$ cat config.mk
export PLATFORM = ihp-sg13g2
export DESIGN_NAME = cla16_pp_sub
export DESIGN_NICKNAME = d
export VERILOG_FILES = /design/src/rtl/cla16_pp_sub.sv
export SDC_FILE = /design/constraint.sdc
export NUM_CORES = 1
export LEC_CHECK = 0
export BUFFER_PORTS_ARGS = -buffer_cell sg13g2_buf_2
export CORE_MARGIN = 20
export CORE_UTILIZATION = 53
export DETAILED_ROUTE_END_ITERATION = 10
export HOLD_SLACK_MARGIN = 0.03
export PLACE_DENSITY_LB_ADDON = 0.1
export SLEW_MARGIN = 20
export SYNTH_ARGS = -nofsm -noshare
export SYNTH_HDL_FRONTEND = slang
export SYNTH_SLANG_ARGS = --single-unit
export TNS_END_PERCENT = 5
$ cat constraint.sdc
create_clock -name clk -period 1.29 [get_ports clk]
set_clock_uncertainty 0.2 [all_clocks]
set_input_delay 0.1935 -clock clk [delete_from_list [all_inputs] [get_ports clk]]
set_output_delay 0.1935 -clock clk [all_outputs]
set_load 0.05 [all_outputs]
$ cat src/rtl/cla16_pp_sub.sv
// cla16_pp_sub: 16-bit pipelined carry-lookahead subtractor, d = a - b - bin.
// The datapath computes a + ~b + ~bin, so it reuses the adder's 4-bit
// group/block lookahead. The unsigned borrow is the inverted carry-out.
// Four register stages give a latency of 4 (accepted at edge N, result
// presented after edge N+3). A global stall freezes every stage while
// out_valid && !out_ready.
//
// Ports:
//   clk, rst_n           clock, asynchronous active-low reset
//   in_valid / in_ready  operand handshake (in_ready is combinational)
//   a, b, bin            minuend, subtrahend, borrow in
//   out_valid/out_ready  result handshake
//   d, bout, ovf, zero   difference, unsigned borrow out, signed overflow,
//                        zero flag (all registered)
//
// Optional build macro CLA16_SUB_SAT_EN: when it is defined, unsigned
// underflow clamps d to 16'h0000 (zero=1). bout and ovf still report the
// raw condition.
module cla16_pp_sub #(
  parameter int W = 16
) (
  input  logic         clk,
  input  logic         rst_n,
  input  logic         in_valid,
  output logic         in_ready,
  input  logic [W-1:0] a,
  input  logic [W-1:0] b,
  input  logic         bin,
  output logic         out_valid,
  input  logic         out_ready,
  output logic [W-1:0] d,
  output logic         bout,
  output logic         ovf,
  output logic         zero
);

  localparam int LAT = 4;

  // The lookahead tree is built for exactly four 4-bit groups.
  if (W != 16 || LAT != 4) begin : g_width_check
    $error("cla16_pp_sub supports only W=16");
  end

  // Carries c0..c3 of a 4-bit group, given its carry-in.
  function automatic logic [3:0] cla4_carries(input logic [3:0] p,
                                              input logic [3:0] g,
                                              input logic       ci);
    logic [3:0] c;
    c[0] = ci;
    c[1] = g[0] | (p[0] & ci);
    c[2] = g[1] | (p[1] & g[0]) | (p[1] & p[0] & ci);
    c[3] = g[2] | (p[2] & g[1]) | (p[2] & p[1] & g[0]) | (p[2] & p[1] & p[0] & ci);
    return c;
  endfunction

  // Group generate/propagate of a 4-bit group, returned as {gg, gp}.
  function automatic logic [1:0] cla4_group(input logic [3:0] p,
                                            input logic [3:0] g);
    logic gg;
    gg = g[3] | (p[3] & g[2]) | (p[3] & p[2] & g[1]) | (p[3] & p[2] & p[1] & g[0]);
    return {gg, &p};
  endfunction

  logic w_en;

  // Stage 1 registers
  logic        r1_v;
  logic [15:0] r1_a;
  logic [15:0] r1_nb;
  logic        r1_cin;

  // Stage 2 combinational and registers
  logic [15:0] w2_p;
  logic [15:0] w2_g;
  logic [3:0]  w2_gp;
  logic [3:0]  w2_gg;
  logic [3:0]  w2_c0;
  logic        r2_v;
  logic [15:0] r2_p;
  logic [15:4] r2_g;   // group 0 carries are already resolved in stage 2
  logic [3:0]  r2_gp;
  logic [3:0]  r2_gg;
  logic [3:0]  r2_c0;  // c0 (= cin) .. c3
  logic        r2_a15;
  logic        r2_b15;

  // Stage 3 combinational and registers
  logic        w3_c4;
  logic        w3_c8;
  logic        w3_c12;
  logic        w3_c16;
  logic [16:0] w3_c;
  logic        r3_v;
  logic [15:0] r3_p;
  logic [16:0] r3_c;
  logic        r3_a15;
  logic        r3_b15;

  // Stage 4 combinational and output registers
  logic [15:0] w4_d_raw;
  logic [15:0] w4_d;
  logic        w4_bout;
  logic        w4_ovf;
  logic        w4_zero;
  logic        r_out_valid;
  logic [15:0] r_d;
  logic        r_bout;
  logic        r_ovf;
  logic        r_zero;

  // One enable for the whole pipe: it moves unless a result is stuck at the output.
  assign w_en     = !r_out_valid || out_ready;
  assign in_ready = w_en;

  // Stage 1: capture a, ~b and ~bin. The inversions turn a subtraction into an addition.
  always_ff @(posedge clk or negedge rst_n) begin
    if (!rst_n) begin
      r1_v   <= 1'b0;
      r1_a   <= 16'h0000;
      r1_nb  <= 16'h0000;
      r1_cin <= 1'b0;
    end else if (w_en) begin
      r1_v   <= in_valid;
      r1_a   <= a;
      r1_nb  <= ~b;
      r1_cin <= ~bin;
    end
  end

  assign w2_p = r1_a ^ r1_nb;
  assign w2_g = r1_a & r1_nb;
  assign {w2_gg[0], w2_gp[0]} = cla4_group(w2_p[3:0],   w2_g[3:0]);
  assign {w2_gg[1], w2_gp[1]} = cla4_group(w2_p[7:4],   w2_g[7:4]);
  assign {w2_gg[2], w2_gp[2]} = cla4_group(w2_p[11:8],  w2_g[11:8]);
  assign {w2_gg[3], w2_gp[3]} = cla4_group(w2_p[15:12], w2_g[15:12]);
  assign w2_c0 = cla4_carries(w2_p[3:0], w2_g[3:0], r1_cin);

  // Stage 2: register the bit p/g, the group gp/gg and the group 0 carries.
  always_ff @(posedge clk or negedge rst_n) begin
    if (!rst_n) begin
      r2_v   <= 1'b0;
      r2_p   <= 16'h0000;
      r2_g   <= 12'h000;
      r2_gp  <= 4'h0;
      r2_gg  <= 4'h0;
      r2_c0  <= 4'h0;
      r2_a15 <= 1'b0;
      r2_b15 <= 1'b0;
    end else if (w_en) begin
      r2_v   <= r1_v;
      r2_p   <= w2_p;
      r2_g   <= w2_g[15:4];
      r2_gp  <= w2_gp;
      r2_gg  <= w2_gg;
      r2_c0  <= w2_c0;
      r2_a15 <= r1_a[15];
      r2_b15 <= ~r1_nb[15];
    end
  end

  // Group-level chain, then the internal carries of groups 1-3 from their group carry-in.
  assign w3_c4  = r2_gg[0] | (r2_gp[0] & r2_c0[0]);
  assign w3_c8  = r2_gg[1] | (r2_gp[1] & w3_c4);
  assign w3_c12 = r2_gg[2] | (r2_gp[2] & w3_c8);
  assign w3_c16 = r2_gg[3] | (r2_gp[3] & w3_c12);
  assign w3_c   = {w3_c16,
                   cla4_carries(r2_p[15:12], r2_g[15:12], w3_c12),
                   cla4_carries(r2_p[11:8],  r2_g[11:8],  w3_c8),
                   cla4_carries(r2_p[7:4],   r2_g[7:4],   w3_c4),
                   r2_c0};

  // Stage 3: register p and the full carry vector c[16:0].
  always_ff @(posedge clk or negedge rst_n) begin
    if (!rst_n) begin
      r3_v   <= 1'b0;
      r3_p   <= 16'h0000;
      r3_c   <= 17'h00000;
      r3_a15 <= 1'b0;
      r3_b15 <= 1'b0;
    end else if (w_en) begin
      r3_v   <= r2_v;
      r3_p   <= r2_p;
      r3_c   <= w3_c;
      r3_a15 <= r2_a15;
      r3_b15 <= r2_b15;
    end
  end

  assign w4_d_raw = r3_p ^ r3_c[15:0];
  assign w4_bout  = ~r3_c[16];
  assign w4_ovf   = (r3_a15 ^ r3_b15) & (w4_d_raw[15] ^ r3_a15);
`ifdef CLA16_SUB_SAT_EN
  assign w4_d     = w4_bout ? 16'h0000 : w4_d_raw;
`else
  assign w4_d     = w4_d_raw;
`endif
  assign w4_zero  = ~|w4_d;

  // Stage 4: valid moves with every enabled edge; the result only changes when a valid beat lands.
  always_ff @(posedge clk or negedge rst_n) begin
    if (!rst_n) begin
      r_out_valid <= 1'b0;
      r_d         <= 16'h0000;
      r_bout      <= 1'b0;
      r_ovf       <= 1'b0;
      r_zero      <= 1'b0;
    end else if (w_en) begin
      r_out_valid <= r3_v;
      if (r3_v) begin
        r_d    <= w4_d;
        r_bout <= w4_bout;
        r_ovf  <= w4_ovf;
        r_zero <= w4_zero;
      end
    end
  end

  assign out_valid = r_out_valid;
  assign d         = r_d;
  assign bout      = r_bout;
  assign ovf       = r_ovf;
  assign zero      = r_zero;

endmodule
Word level (Yosys, flattened, before mapping)
Index checks and enable logic that the tools add are counted.
{"block": "totals", "output_inout_bits": 21, "mem_bits_rw": 0, "register_bits": 132, "mem_count": 0, "word_cells": 141, "latch_bits": 0, "input_bits": 37, "rom_bits": 0}
{"block": "op_classes", "mux": 0, "n_bitwise": 110, "reduce_logical": 9, "order_cmp": 0, "mul": 0, "n_div": 0, "shifts": 0, "n_eq_ne": 0, "add_sub_neg": 0}
{"cell": "$and A1 B1 Y1", "count": 61}
{"cell": "$or A1 B1 Y1", "count": 40}
{"cell": "$xor A16 B16 Y16", "count": 2}
{"cell": "$and A16 B16 Y16", "count": 1}
{"cell": "$not A16 Y16", "count": 1}
{"cell": "$reduce_and A4 Y1", "count": 4}
{"cell": "$reduce_or A16 Y1", "count": 1}
{"cell": "$not A1 Y1", "count": 3}
{"cell": "$logic_not A1 Y1", "count": 2}
{"cell": "$reduce_and A2 Y1", "count": 1}
{"cell": "$xor A1 B1 Y1", "count": 2}
{"cell": "$logic_or A1 B1 Y1", "count": 1}

Longest topological paths before layout
Gate-level depths: netlist (run 1).
{"block": "logic_depth", "ltp_word": 8, "mapped_depth": 8, "mapped_depth_nobuf": 5}

Worst setup path before layout (run 1)
OpenSTA, ideal clock, no wires.
{"block": "synth_path", "path_kind": "flip-flop to output port", "startpoint": "register r_out_valid, in the netlist out_valid", "endpoint": "output port in_ready", "slack_ns": 0.009, "arrival_time_ns": 0.887, "stages_incl_launch_ff": 7, "n_path_buf": 4, "required_time_ns": 0.896, "path_cell_list": "dfrbpq_1 > nor2b_1 > buf_4 > inv_1 > buf_4 > buf_8 > buf_4"}
{"block": "synth_via", "elab_chain_cells": 2}
{"element": "start: declaration", "line_no": "105", "rtl": "logic r_out_valid;"}
{"element": "start signal: assignment", "line_no": "208", "rtl": "r_out_valid <= r3_v;"}
{"element": "$logic_not A1 Y1", "line_no": "112", "rtl": "assign w_en = !r_out_valid || out_ready;"}
{"element": "$logic_or A1 B1 Y1", "line_no": "112"}
{"element": "end: declaration", "line_no": "25", "rtl": "output logic in_ready,"}
Every way passes these cells.

Final worst setup path (run 1)
Same ends and word-level chain as after synthesis.

==> reports/results.tsv, run 1 <==
metric	value	unit
endpoint class of the critical path	output pin	
Worst Path Max Fanout	2	
ys flop type	dfrbpq_1	
top cells by area, synth	dfrbpq_1 (63%), mux2_1 (7.5%), xnor2_1 (4.6%), a21oi_1 (4.5%), o21ai_1 (4.3%)	
#FFs+latches synth	130	
Psw	3.85	mW
main combinational cell family by area after synthesis	compound AO/OA/AOI/OAI gates	
clock slew at reported path FFs	40	ps
Final HPWL DP	12200	um
largest net degree at the start of global routing	17	
Clock Latency Late Sink	420	ps
pre-CTS setup slack	31.8	ps
CTS tree	done	
most numerous cell in the Yosys netlist	dfrbpq_1	
XOR/XNOR share of the synthesized area	4.71	%
gp weighted congestion	0.487	
Slew @ Worst Pin	227	ps
Ant. Diodes	0	
fmax	0.721	GHz
final number of hold-violating endpoints	0	
Post-synth top cells	dfrbpq_1 (130), a21oi_1 (51), nor2_1 (49)	
Leakage	444	nW
PortBufs	57	
Critical Path RT	900	ps
cell mode on critical path	buf_16	
Area Overhead vs Synth	25.1	%
die width	179	um
crit path cell chain	nor2b_2 -> inv_2 -> buf_8 -> buf_16 -> buf_16	
max_slew headroom	90.9	%
CTS Hold Bufs	35	
GRT Resource Usage Total	7.31	%
family with the most delay on the worst path	buffers and inverters	
Post-DRT Antenna Nets	0	
clk sinks	130	
Routed WL	16500	um
fin worst setup slack	-96.9	ps
Switching Share	25.2	%
Simple-Gate Fraction of Synth Area	9.40	%
Filler Cell Count	840	
Crit path arrival time	990	ps
Setup CP Type	reg2out	
PD cells	1200	nW/um2
cells after synthesis	488	
logic gate share of total power	25.0	%
slowest cell on the critical path	dfrbpq_2	
Max Root-Sink Buffers	3	
pins over their fanout limit	1	
total iterations of the first detailed-routing run	4	
vias in the first global route	4448	
GRT overflow	0	
top cell type's share of synthesized area	62.6	%
clock power share	19.3	%
Worst Setup Start Kind	flop	
# Taps	0	
full die area	31900	um2
FF/Latch Area	6370	um2
Syn Nets	525	
routed vias/inst	5.77	
Yosys cell types	28	
compound-gate portion of the synthesized area	10.4	%
Final Instance Area	12700	um2
Initial Util	55.6	%
Buf+Inv Stages, Crit Path	4	
status	complete, but fails checks	
fin nets	723	
Metal2 Wirelength	8610	um
Max Cap Viol	0	
min Tclk post-route	1390	ps
CTS H-Tree Depth	5	
# rows	35	
DR WL/cell	24.1	um
Core ar.	18300	um2
sequential group share of total power	55.8	%
Post-Syn Area per Cell	20.8	um2
ratio of cells with drive above 1 in the final layout	23.2	%
failing checks	max-fanout violations, negative setup slack	
Metal3 routed WL	7830	um
Setup violations, final	9	
I/O pin count	58	
Max IR drop VDD	0.0103	V
drc violations	0	
area post-placement	11100	um2
first-pass GRT wire length	26900	um
initial DRC count	143	
CP max stage delay	190	ps
RSZ-0062 raised after global routing	true	
Fin Setup TNS	-237	ps
antenna violations before repair	0	
post-synthesis sequential area ratio	62.6	%
Tcrit/Tclk final	108	%
Design Power	15.3	mW
Int Power	11.4	mW
Worst Hold Class	in2reg	
WL Metal4	67	um
via count	3958	
Die Height	179	um
multi-input logic area	3350	um2
Yosys top cell by area	dfrbpq_1	
Syn Std Cell Area	10200	um2
total CTS buffers	49	
CTS Root Cell	buf_4	
yosys warns	1	
Slew Viols, Final	0	
mux cell area share after synthesis	8.28	%
==> placed cells by master, fill, tap and decap left out, types with 3 or more instances in the layout <==
cell,n
o21ai_1,48
mux2_2,4
a21o_1,4
mux2_1,42
buf_2,81
nand2_1,32
buf_1,37
nand4_1,4
nor3_1,7
xnor2_1,32
nor2b_1,3
nand3_1,16
nor2_1,48
buf_4,37
buf_8,28
a22oi_1,5
dlygate4sd3_1,35
dfrbpq_1,129
a21oi_1,51
inv_1,24
==> cell type report <==
type | instances | area share (%)
flip-flops and latches | 130 | 50.1
multi-input cells | 311 | 26.4
repair buffers | 171 | 15.8
clock buffers | 49 | 6.73
inverters | 23 | 0.998
clock inverters | 2 | 0.0856
==> path summary, 6_finish.rpt <==
path                                        from                    to  slack [ps]  depth (start not counted)
max                        out_valid$_DFFE_PN0P_              in_ready        -100                          5
min                                    out_ready      r2_v$_DFFE_PN0P_          10                          5
max reg2reg                out_valid$_DFFE_PN0P_   r1_a[8]$_DFFE_PN0P_         -40                          7
min reg2reg                     d[3]$_DFFE_PN0P_      d[3]$_DFFE_PN0P_          80                          2
max in group asynchronous                  rst_n  r3_c[12]$_DFFE_PN0P_         320                          4
min in group asynchronous                  rst_n  r1_a[10]$_DFFE_PN0P_         170                          2
==> per-layer routing <==
metal / track usage [%] / vias up / share of wire, %
Metal5: 0 / - / 0
Metal4: 0 / 0 / 0.41
Metal3: 12.5 / 16 / 47
Metal2: 17.2 / 1773 / 52
Metal1: - / 2169 / -
==> flip-flops by register name, indices dropped and copies added (netlist names), 4 cells and up <==
register and cells:
d 16, r3_p 16, r2_c0 4, r2_gg 4, r3_c 17, r2_gp 4, r1_nb 16, r2_g 9
r1_a 16, r2_p 16
==> metrics by stage <==
step                util, %  instances  hold slack (ps)
finish                 69.6        686             14.7
global route           69.6        686             4.06
detailed placement     60.9        594             75.1
floorplan                 -        488             57.8
global placement       60.9        594             69.5
CTS                    69.2        683            -75.5
==> worst reg2reg max path: cells and delay by family (launching register included) <==
kind | cells | stage delay [ps]
buf+inv | 5 | 580
mux | 1 | 170
simple gates | 1 | 90
flops | 1 | 190
==> timing repair <==
action	4_1_cts	5_1_grt
endpoints found under the hold margin	58	1
setup buffers	3	3
endpoints found under the setup margin	1	42
resized for setup	6	13
==> cell families (layout without fill, tap and decap cells) <==
logic type      Yosys count  count (layout)
mux                      46              46
simple gates            120             120
flops                   130             130
compound gates          112             112
xor+xnor                 33              33
buf+inv                  47             245
==> power groups by stage <==
stage	logic [mW]	clock network (mW)	registers (mW)
final	3.82	2.95	8.54
after floorplan	2.29	0	8.78
after global placement	3.59	0	8.57
after detailed placement	3.65	0	8.61
after global routing	4.22	3.19	8.70
after CTS	3.80	2.99	8.56
Note: power is estimated with default switching activity, not from simulation.
==> run 2: changes to the inputs <==
ABC_AREA = 1   (was not set)
==> run 2 against run 1 <==
Net effect:
- the run ends with negative hold slack, max-fanout violations unresolved
- synthesized cell count is 2.7% higher
- register-to-register slack gained 90 ps
- fmax grew 11%
- non-clock buffer count fell by 9
- count of clock-buffer cells in the layout unchanged
- utilization up 0.74 points
- combinational power decreased by 1%
- die area rose by 0.45%
- cell area grew 4.3%
- largest cell class unchanged
==> reports/results.tsv, run 2 <==
metric	value	unit	change
Initial Util	54.2	%	-1.4 points
Post-synth top cells	dfrbpq_1 (130), nand2_1 (64), o21ai_1 (64)		
CTS Hold Bufs	35		unchanged
clk sinks	130		unchanged
routed vias/inst	5.65		-2.1%
Largest register FFs	17		unchanged
Psw	4.11	mW	+6.5%
vias in the first global route	4143		-6.9%
GRT Resource Usage Total	7.13	%	-0.18 points
final number of hold-violating endpoints	2		+2
PD cells	1300	nW/um2	+8.0%
logic gate share of total power	21.9	%	-3.1 points
cells after synthesis	501		+2.7%
Syn Std Cell Area	10200	um2	+0.59%
Setup violations, final	0		-9
most numerous cell in the Yosys netlist	dfrbpq_1		
largest net degree at the start of global routing	17		unchanged
Leakage	477	nW	+7.3%
worst hold path startpoint	out_ready		
clock slew at reported path FFs	20	ps	-20 ps
initial DRC count	155		+8.4%
Worst Path Max Fanout	8		+6
Area Overhead vs Synth	29.7	%	
fin util	70.3	%	+0.74 points
area post-placement	11100	um2	-0.38%
Yosys top cell by area	dfrbpq_1		
DR WL/cell	23.3	um	-3.1%
failing checks	negative hold slack, max-fanout violations		
Post-Syn Area per Cell	20.4	um2	-2.0%
ys flop type	dfrbpq_1		
drc violations	0		unchanged
Slew Viols, Final	0		unchanged
sequential group share of total power	48.4	%	-7.4 points
Metal3 routed WL	7290	um	-7.0%
CTS H-Tree Depth	5		unchanged
Die Height	179	um	+0.23%
reg-to-reg slack, setup	50	ps	+90 ps
Fin Setup TNS	0	ps	+237 ps
Min-Delay Endpoint	r2_p[0]$_DFFE_PN0P_		
Worst Setup Start Kind	flop		
fin nets	729		+0.83%
Slew @ Worst Pin	224	ps	-3.25 ps
top cells by area, synth	dfrbpq_1 (62%), mux2_1 (8.3%), o21ai_1 (5.7%), nand2_1 (4.5%), a21oi_1 (2.8%)		
hold depth	5		unchanged
status	complete, but fails checks		
max_slew headroom	91.1	%	+0.13 points
PortBufs	57		unchanged
Final HPWL DP	11600	um	-4.9%
total CTS buffers	49		unchanged
RR Startpoint	out_valid$_DFFE_PN0P_		
Most flops, register	r3_c		
total iterations of the first detailed-routing run	4		unchanged
post-synthesis sequential area ratio	62.2	%	-0.37 points
full die area	32000	um2	+0.45%
DP Cell Count	605		+1.9%
#FFs+latches synth	130		unchanged
ratio of cells with drive above 1 in the final layout	24.3	%	+1.1 points
Max Cap Viol	0		unchanged
# Taps	0		unchanged
yosys warns	1		unchanged
CTS tree	done		
most common cell after layout, fill and taps aside	dfrbpq_1		
I/O pin count	58		unchanged
Yosys cell types	27		-3.6%
min Tclk post-route	1250	ps	-140 ps
die width	179	um	+0.23%
Crit path arrival time	850	ps	-140 ps
Design Power	17.2	mW	+13%
Syn Nets	538		+2.5%
Core ar.	18900	um2	+3.2%
Ant. Diodes	0		unchanged
via count	3907		-1.3%
Filler Cell Count	809		-3.7%
gp weighted congestion	0.494		+1.5%
Post-DRT Antenna Nets	0		unchanged
fmax	0.802	GHz	+11%
# rows	36		+2.9%
Worst R2R End	d[0]$_DFFE_PN0P_		
Switching Share	23.8	%	-1.4 points
Metal2 Wirelength	8650	um	+0.51%
Critical Path RT	900	ps	about the same
Routed WL	16100	um	-2.2%
RSZ-0062 raised after global routing	true		
Worst Hold Class	in2reg		
antenna violations before repair	0		unchanged
Max IR drop VDD	0.0149	V	+45%
most frequent cells in the layout	dfrbpq_1 (130), buf_2 (78), nand2_1 (64), o21ai_1 (64), mux2_1 (47)		
Setup CP Type	reg2out		
Final Instance Area	13300	um2	+4.3%
pins over their fanout limit	1		unchanged
final cell count without fillers	692		+0.87%
top cell type's share of synthesized area	62.2	%	-0.37 points
final hold slack	-73.7	ps	-88.4 ps
pre-CTS setup slack	44.0	ps	+12.1 ps
Int Power	13.1	mW	+15%
first-pass GRT wire length	26000	um	-3.3%
number of cells on the worst reg-to-reg path	6		-1
Clock Latency Late Sink	370	ps	-50 ps
Tcrit/Tclk final	96.6	%	-11 points
GRT overflow	0		unchanged
WL Metal4	197	um	+190%
fin worst setup slack	43.3	ps	+140 ps
clock power share	29.7	%	+10 points
endpoint class of the critical path	output pin		
CTS Root Cell	buf_8		
Max Root-Sink Buffers	3		unchanged
==> run 2: worst max path at each step <==
| stage | from | cells after the start | slack [ps] | endpoint |
|---|---|---|---|---|
| finish | out_valid$_DFFE_PN0P_ | 4 | 40 | in_ready |
| global route | out_valid$_DFFE_PN0P_ | 4 | -20 | in_ready |
| CTS | out_valid$_DFFE_PN0P_ | 6 | 3 | r3_c[4]$_DFFE_PN0P_ |
| detailed placement | out_ready | 7 | 40 | r1_a[15]$_DFFE_PN0P_ |
| global placement | out_ready | 6 | 60 | r1_a[9]$_DFFE_PN0P_ |
| floorplan | out_valid$_DFFE_PN0P_ | 5 | 80 | r1_a[13]$_DFFE_PN0P_ |
==> run 2: power by group through the flow <==
stage	clock network, mW	logic, mW	registers, mW
global placement	0	3.60	8.36
CTS	5.16	3.78	8.36
floorplan	0	2.30	8.69
global route	5.38	4.15	8.49
finish	5.12	3.78	8.34
detailed placement	0	3.65	8.39
==> run 2: final cells by class <==
cell class / instances / area (um2) / area share (%)
Inverter: 38 / 225 / 1.70
Clock buffer: 49 / 1500 / 11.3
Multi-Input combinational cell: 311 / 3290 / 24.8
Clock inverter: 2 / 10.9 / 0.0820
Timing Repair Buffer: 162 / 1870 / 14.1
Sequential cell: 130 / 6370 / 48.0
==> run 2: logic make-up after synthesis <==
| family | share of synthesized area (%) |
|---|---|
| compound gates | 9.01 |
| xor+xnor | 3.12 |
| mux | 8.92 |
| simple gates | 11.0 |
| buf+inv | 5.69 |
| flops | 62.2 |
==> run 2: critical path: stages, from the launching register on <==
cell and delay [ps]:
dfrbpq_1 180, nor2b_2 110, buf_8 90, inv_8 40
buf_16 80
==> run 2: layer usage <==
metal	part of all wire, %	track usage [%]
Metal2	54	17.9
Metal3	45	11.3
Metal4	1.2	0
Metal5	0	0
==> run 2: what timing repair did <==
action | CTS | global route
pin swaps | 0 | 1
endpoints found under the setup margin | 1 | 31
gates cloned | 0 | 0
gates resized for setup | 7 | 9
endpoints found under the hold margin | 47 | 5
setup buffers | 1 | 0
==> run 3: changes to the inputs <==
--- a/constraint.sdc
+++ b/constraint.sdc
@@ -3,3 +3,3 @@
 set_input_delay 0.1935 -clock clk [delete_from_list [all_inputs] [get_ports clk]]
 set_output_delay 0.1935 -clock clk [all_outputs]
-set_load 0.05 [all_outputs]
+set_load 0.005 [all_outputs]
==> run 3 against run 2 <==
Net effect:
- the run ends with max-fanout violations, negative setup slack unresolved
- fmax down 4.4%
- global-route usage is 0.29 points higher
- sequential cell count did not move
- die area unchanged
- largest cell class unchanged
- cell count up 2.2%
- via count is 1.4% higher
- count of clock-buffer cells in the layout unchanged
- combinational power decreased by 9.3%
==> reports/results.tsv, run 3 (synthesis results as in run 2) <==
metric	value	unit	change
Metal2 usage	18.3	%	+0.36 points
first-pass GRT wire length	26900	um	+3.5%
Post-DRT Antenna Nets	0		unchanged
Most flops, register	r3_c		
final hold slack	48.9	ps	+123 ps
antenna violations before repair	0		unchanged
DR WL/cell	23.8	um	+1.9%
final number of hold-violating endpoints	0		-2
routed vias/inst	5.61		-0.72%
Ant. Diodes	0		unchanged
most frequent cells in the layout	dfrbpq_1 (130), buf_2 (76), nand2_1 (64), o21ai_1 (64), mux2_1 (47)		
PD cells	1260	nW/um2	-3.2%
# Taps	0		unchanged
gp weighted congestion	0.495		about the same
Setup CP Type	reg2out		
pins over their fanout limit	1		unchanged
via count	3963		+1.4%
Tcrit/Tclk final	101	%	+4.4 points
Filler Cell Count	813		+0.49%
Crit path arrival time	910	ps	+60 ps
DP Cell Count	609		+0.66%
total iterations of the first detailed-routing run	4		unchanged
most common cell after layout, fill and taps aside	dfrbpq_1		
Max Root-Sink Buffers	3		unchanged
fin util	71.2	%	+0.91 points
Fin Setup TNS	-21.9	ps	-21.9 ps
Final HPWL DP	12000	um	+2.7%
GRT busiest layer	Metal2		
Final Instance Area	13400	um2	+1.3%
Worst Setup Start Kind	flop		
Slew @ Worst Pin	233	ps	+9.53 ps
Routed WL	16800	um	+4.1%
RSZ-0062 raised after global routing	true		
Worst Path Max Fanout	7		-1
Setup violations, final	3		+3
PortBufs	57		unchanged
max_slew headroom	90.7	%	-0.38 points
drc violations	0		unchanged
CTS H-Tree Depth	5		unchanged
GRT Resource Usage Total	7.42	%	+0.29 points
CTS Root Cell	buf_8		
fin worst setup slack	-14.1	ps	-57.3 ps
status	complete, but fails checks		
failing checks	max-fanout violations, negative setup slack		
min Tclk post-route	1300	ps	+57.3 ps
fmax	0.767	GHz	-4.4%
Leakage	465	nW	-2.4%
full die area	32000	um2	unchanged
hold depth	6		+1
area post-placement	11100	um2	-0.29%
ratio of cells with drive above 1 in the final layout	23.8	%	-0.52 points
Initial Util	54.2	%	unchanged
Max Cap Viol	0		unchanged
initial DRC count	195		+26%
GRT overflow	0		unchanged
Worst Hold Class	in2reg		
largest net degree at the start of global routing	17		unchanged
endpoint class of the critical path	output pin		
number of cells on the worst reg-to-reg path	6		unchanged
vias in the first global route	4351		+5.0%
Clock Latency Late Sink	380	ps	about the same
I/O pin count	58		unchanged
total CTS buffers	49		unchanged
Die Height	179	um	unchanged
Max IR drop VDD	0.0106	V	-29%
clock slew at reported path FFs	20	ps	about the same
grt Metal4 use	0.114	%	+0.11 points
Critical Path RT	900	ps	about the same
Core ar.	18900	um2	unchanged
CTS tree	done		
fin nets	744		+2.1%
die width	179	um	unchanged
Metal3 usage	12.0	%	+0.67 points
Largest register FFs	17		unchanged
Area Overhead vs Synth	31.4	%	
Slew Viols, Final	0		unchanged
final cell count without fillers	707		+2.2%
# rows	36		unchanged
clk sinks	130		unchanged
run 3: changes by cell type in the layout (fill, tap and decap cells not counted):
cell           change
buf_1              +7
buf_2              -2
buf_4              +4
buf_8              -1
dlygate4sd2_1      +3
dlygate4sd3_1      +4
nor2b_1            +1
nor2b_2            -1
run 3: power breakdown:
group / total (mW) / switching (mW) / internal (mW)
combinational: 3.43 / 1.61 / 1.82
clock: 5.13 / 1.45 / 3.68
sequential: 8.35 / 0.636 / 7.72
total: 16.9 / 3.69 / 13.2
run 3: critical path, stage by stage, from the launching register on:
cell	delay, ps
dfrbpq_1	180
nor2b_2	110
buf_8	80
inv_8	30
buf_16	70
buf_8	70
run 3: cell type report:
type	count	area [um2]	share of cell area (%)
Clock buffer	49	1500	11.2
Clock inverter	2	10.9	0.0810
Inverter	38	225	1.67
Multi-Input combinational cell	311	3290	24.5
Timing Repair Buffer	177	2050	15.2
Sequential cell	130	6370	47.4
run 3: through the flow:
| stage | worst slack [ps] | power (mW) |
|---|---|---|
| floorplan | 248 | 10.5 |
| global placement | 55.0 | 11.4 |
| detailed placement | 46.0 | 11.5 |
| CTS | -16.5 | 16.9 |
| global route | -90.3 | 17.7 |
| finish | -14.1 | 16.9 |
run 3: worst paths after layout:
path                                  startpoint                    end  slack (ps)
max                        out_valid$_DFFE_PN0P_               in_ready         -10
min                                    out_ready    r2_p[3]$_DFFE_PN0P_          50
max in group asynchronous                  rst_n  r1_nb[15]$_DFFE_PN0P_         240
max reg2reg                out_valid$_DFFE_PN0P_      d[13]$_DFFE_PN0P_         -10
min reg2reg                 r3_c[16]$_DFFE_PN0P_       bout$_DFFE_PN0P_          80
min in group asynchronous                  rst_n      d[10]$_DFFE_PN0P_         360
run 3: what timing repair did:
| action | 4_1_cts | 5_1_grt |
|---|---|---|
| hold endpoints to repair | 50 | 2 |
| setup buffers | 3 | 2 |
| hold buffers | 40 | 2 |
| gates resized for setup | 14 | 18 |
| pin swaps | 0 | 1 |
| setup endpoints to repair | 1 | 98 |
run 3: routing by layer:
metal / part of all wire [%] / wire length, um
Metal2: 54 / 9130
Metal3: 44 / 7450
Metal4: 1.3 / 217
Metal5: 0 / 0
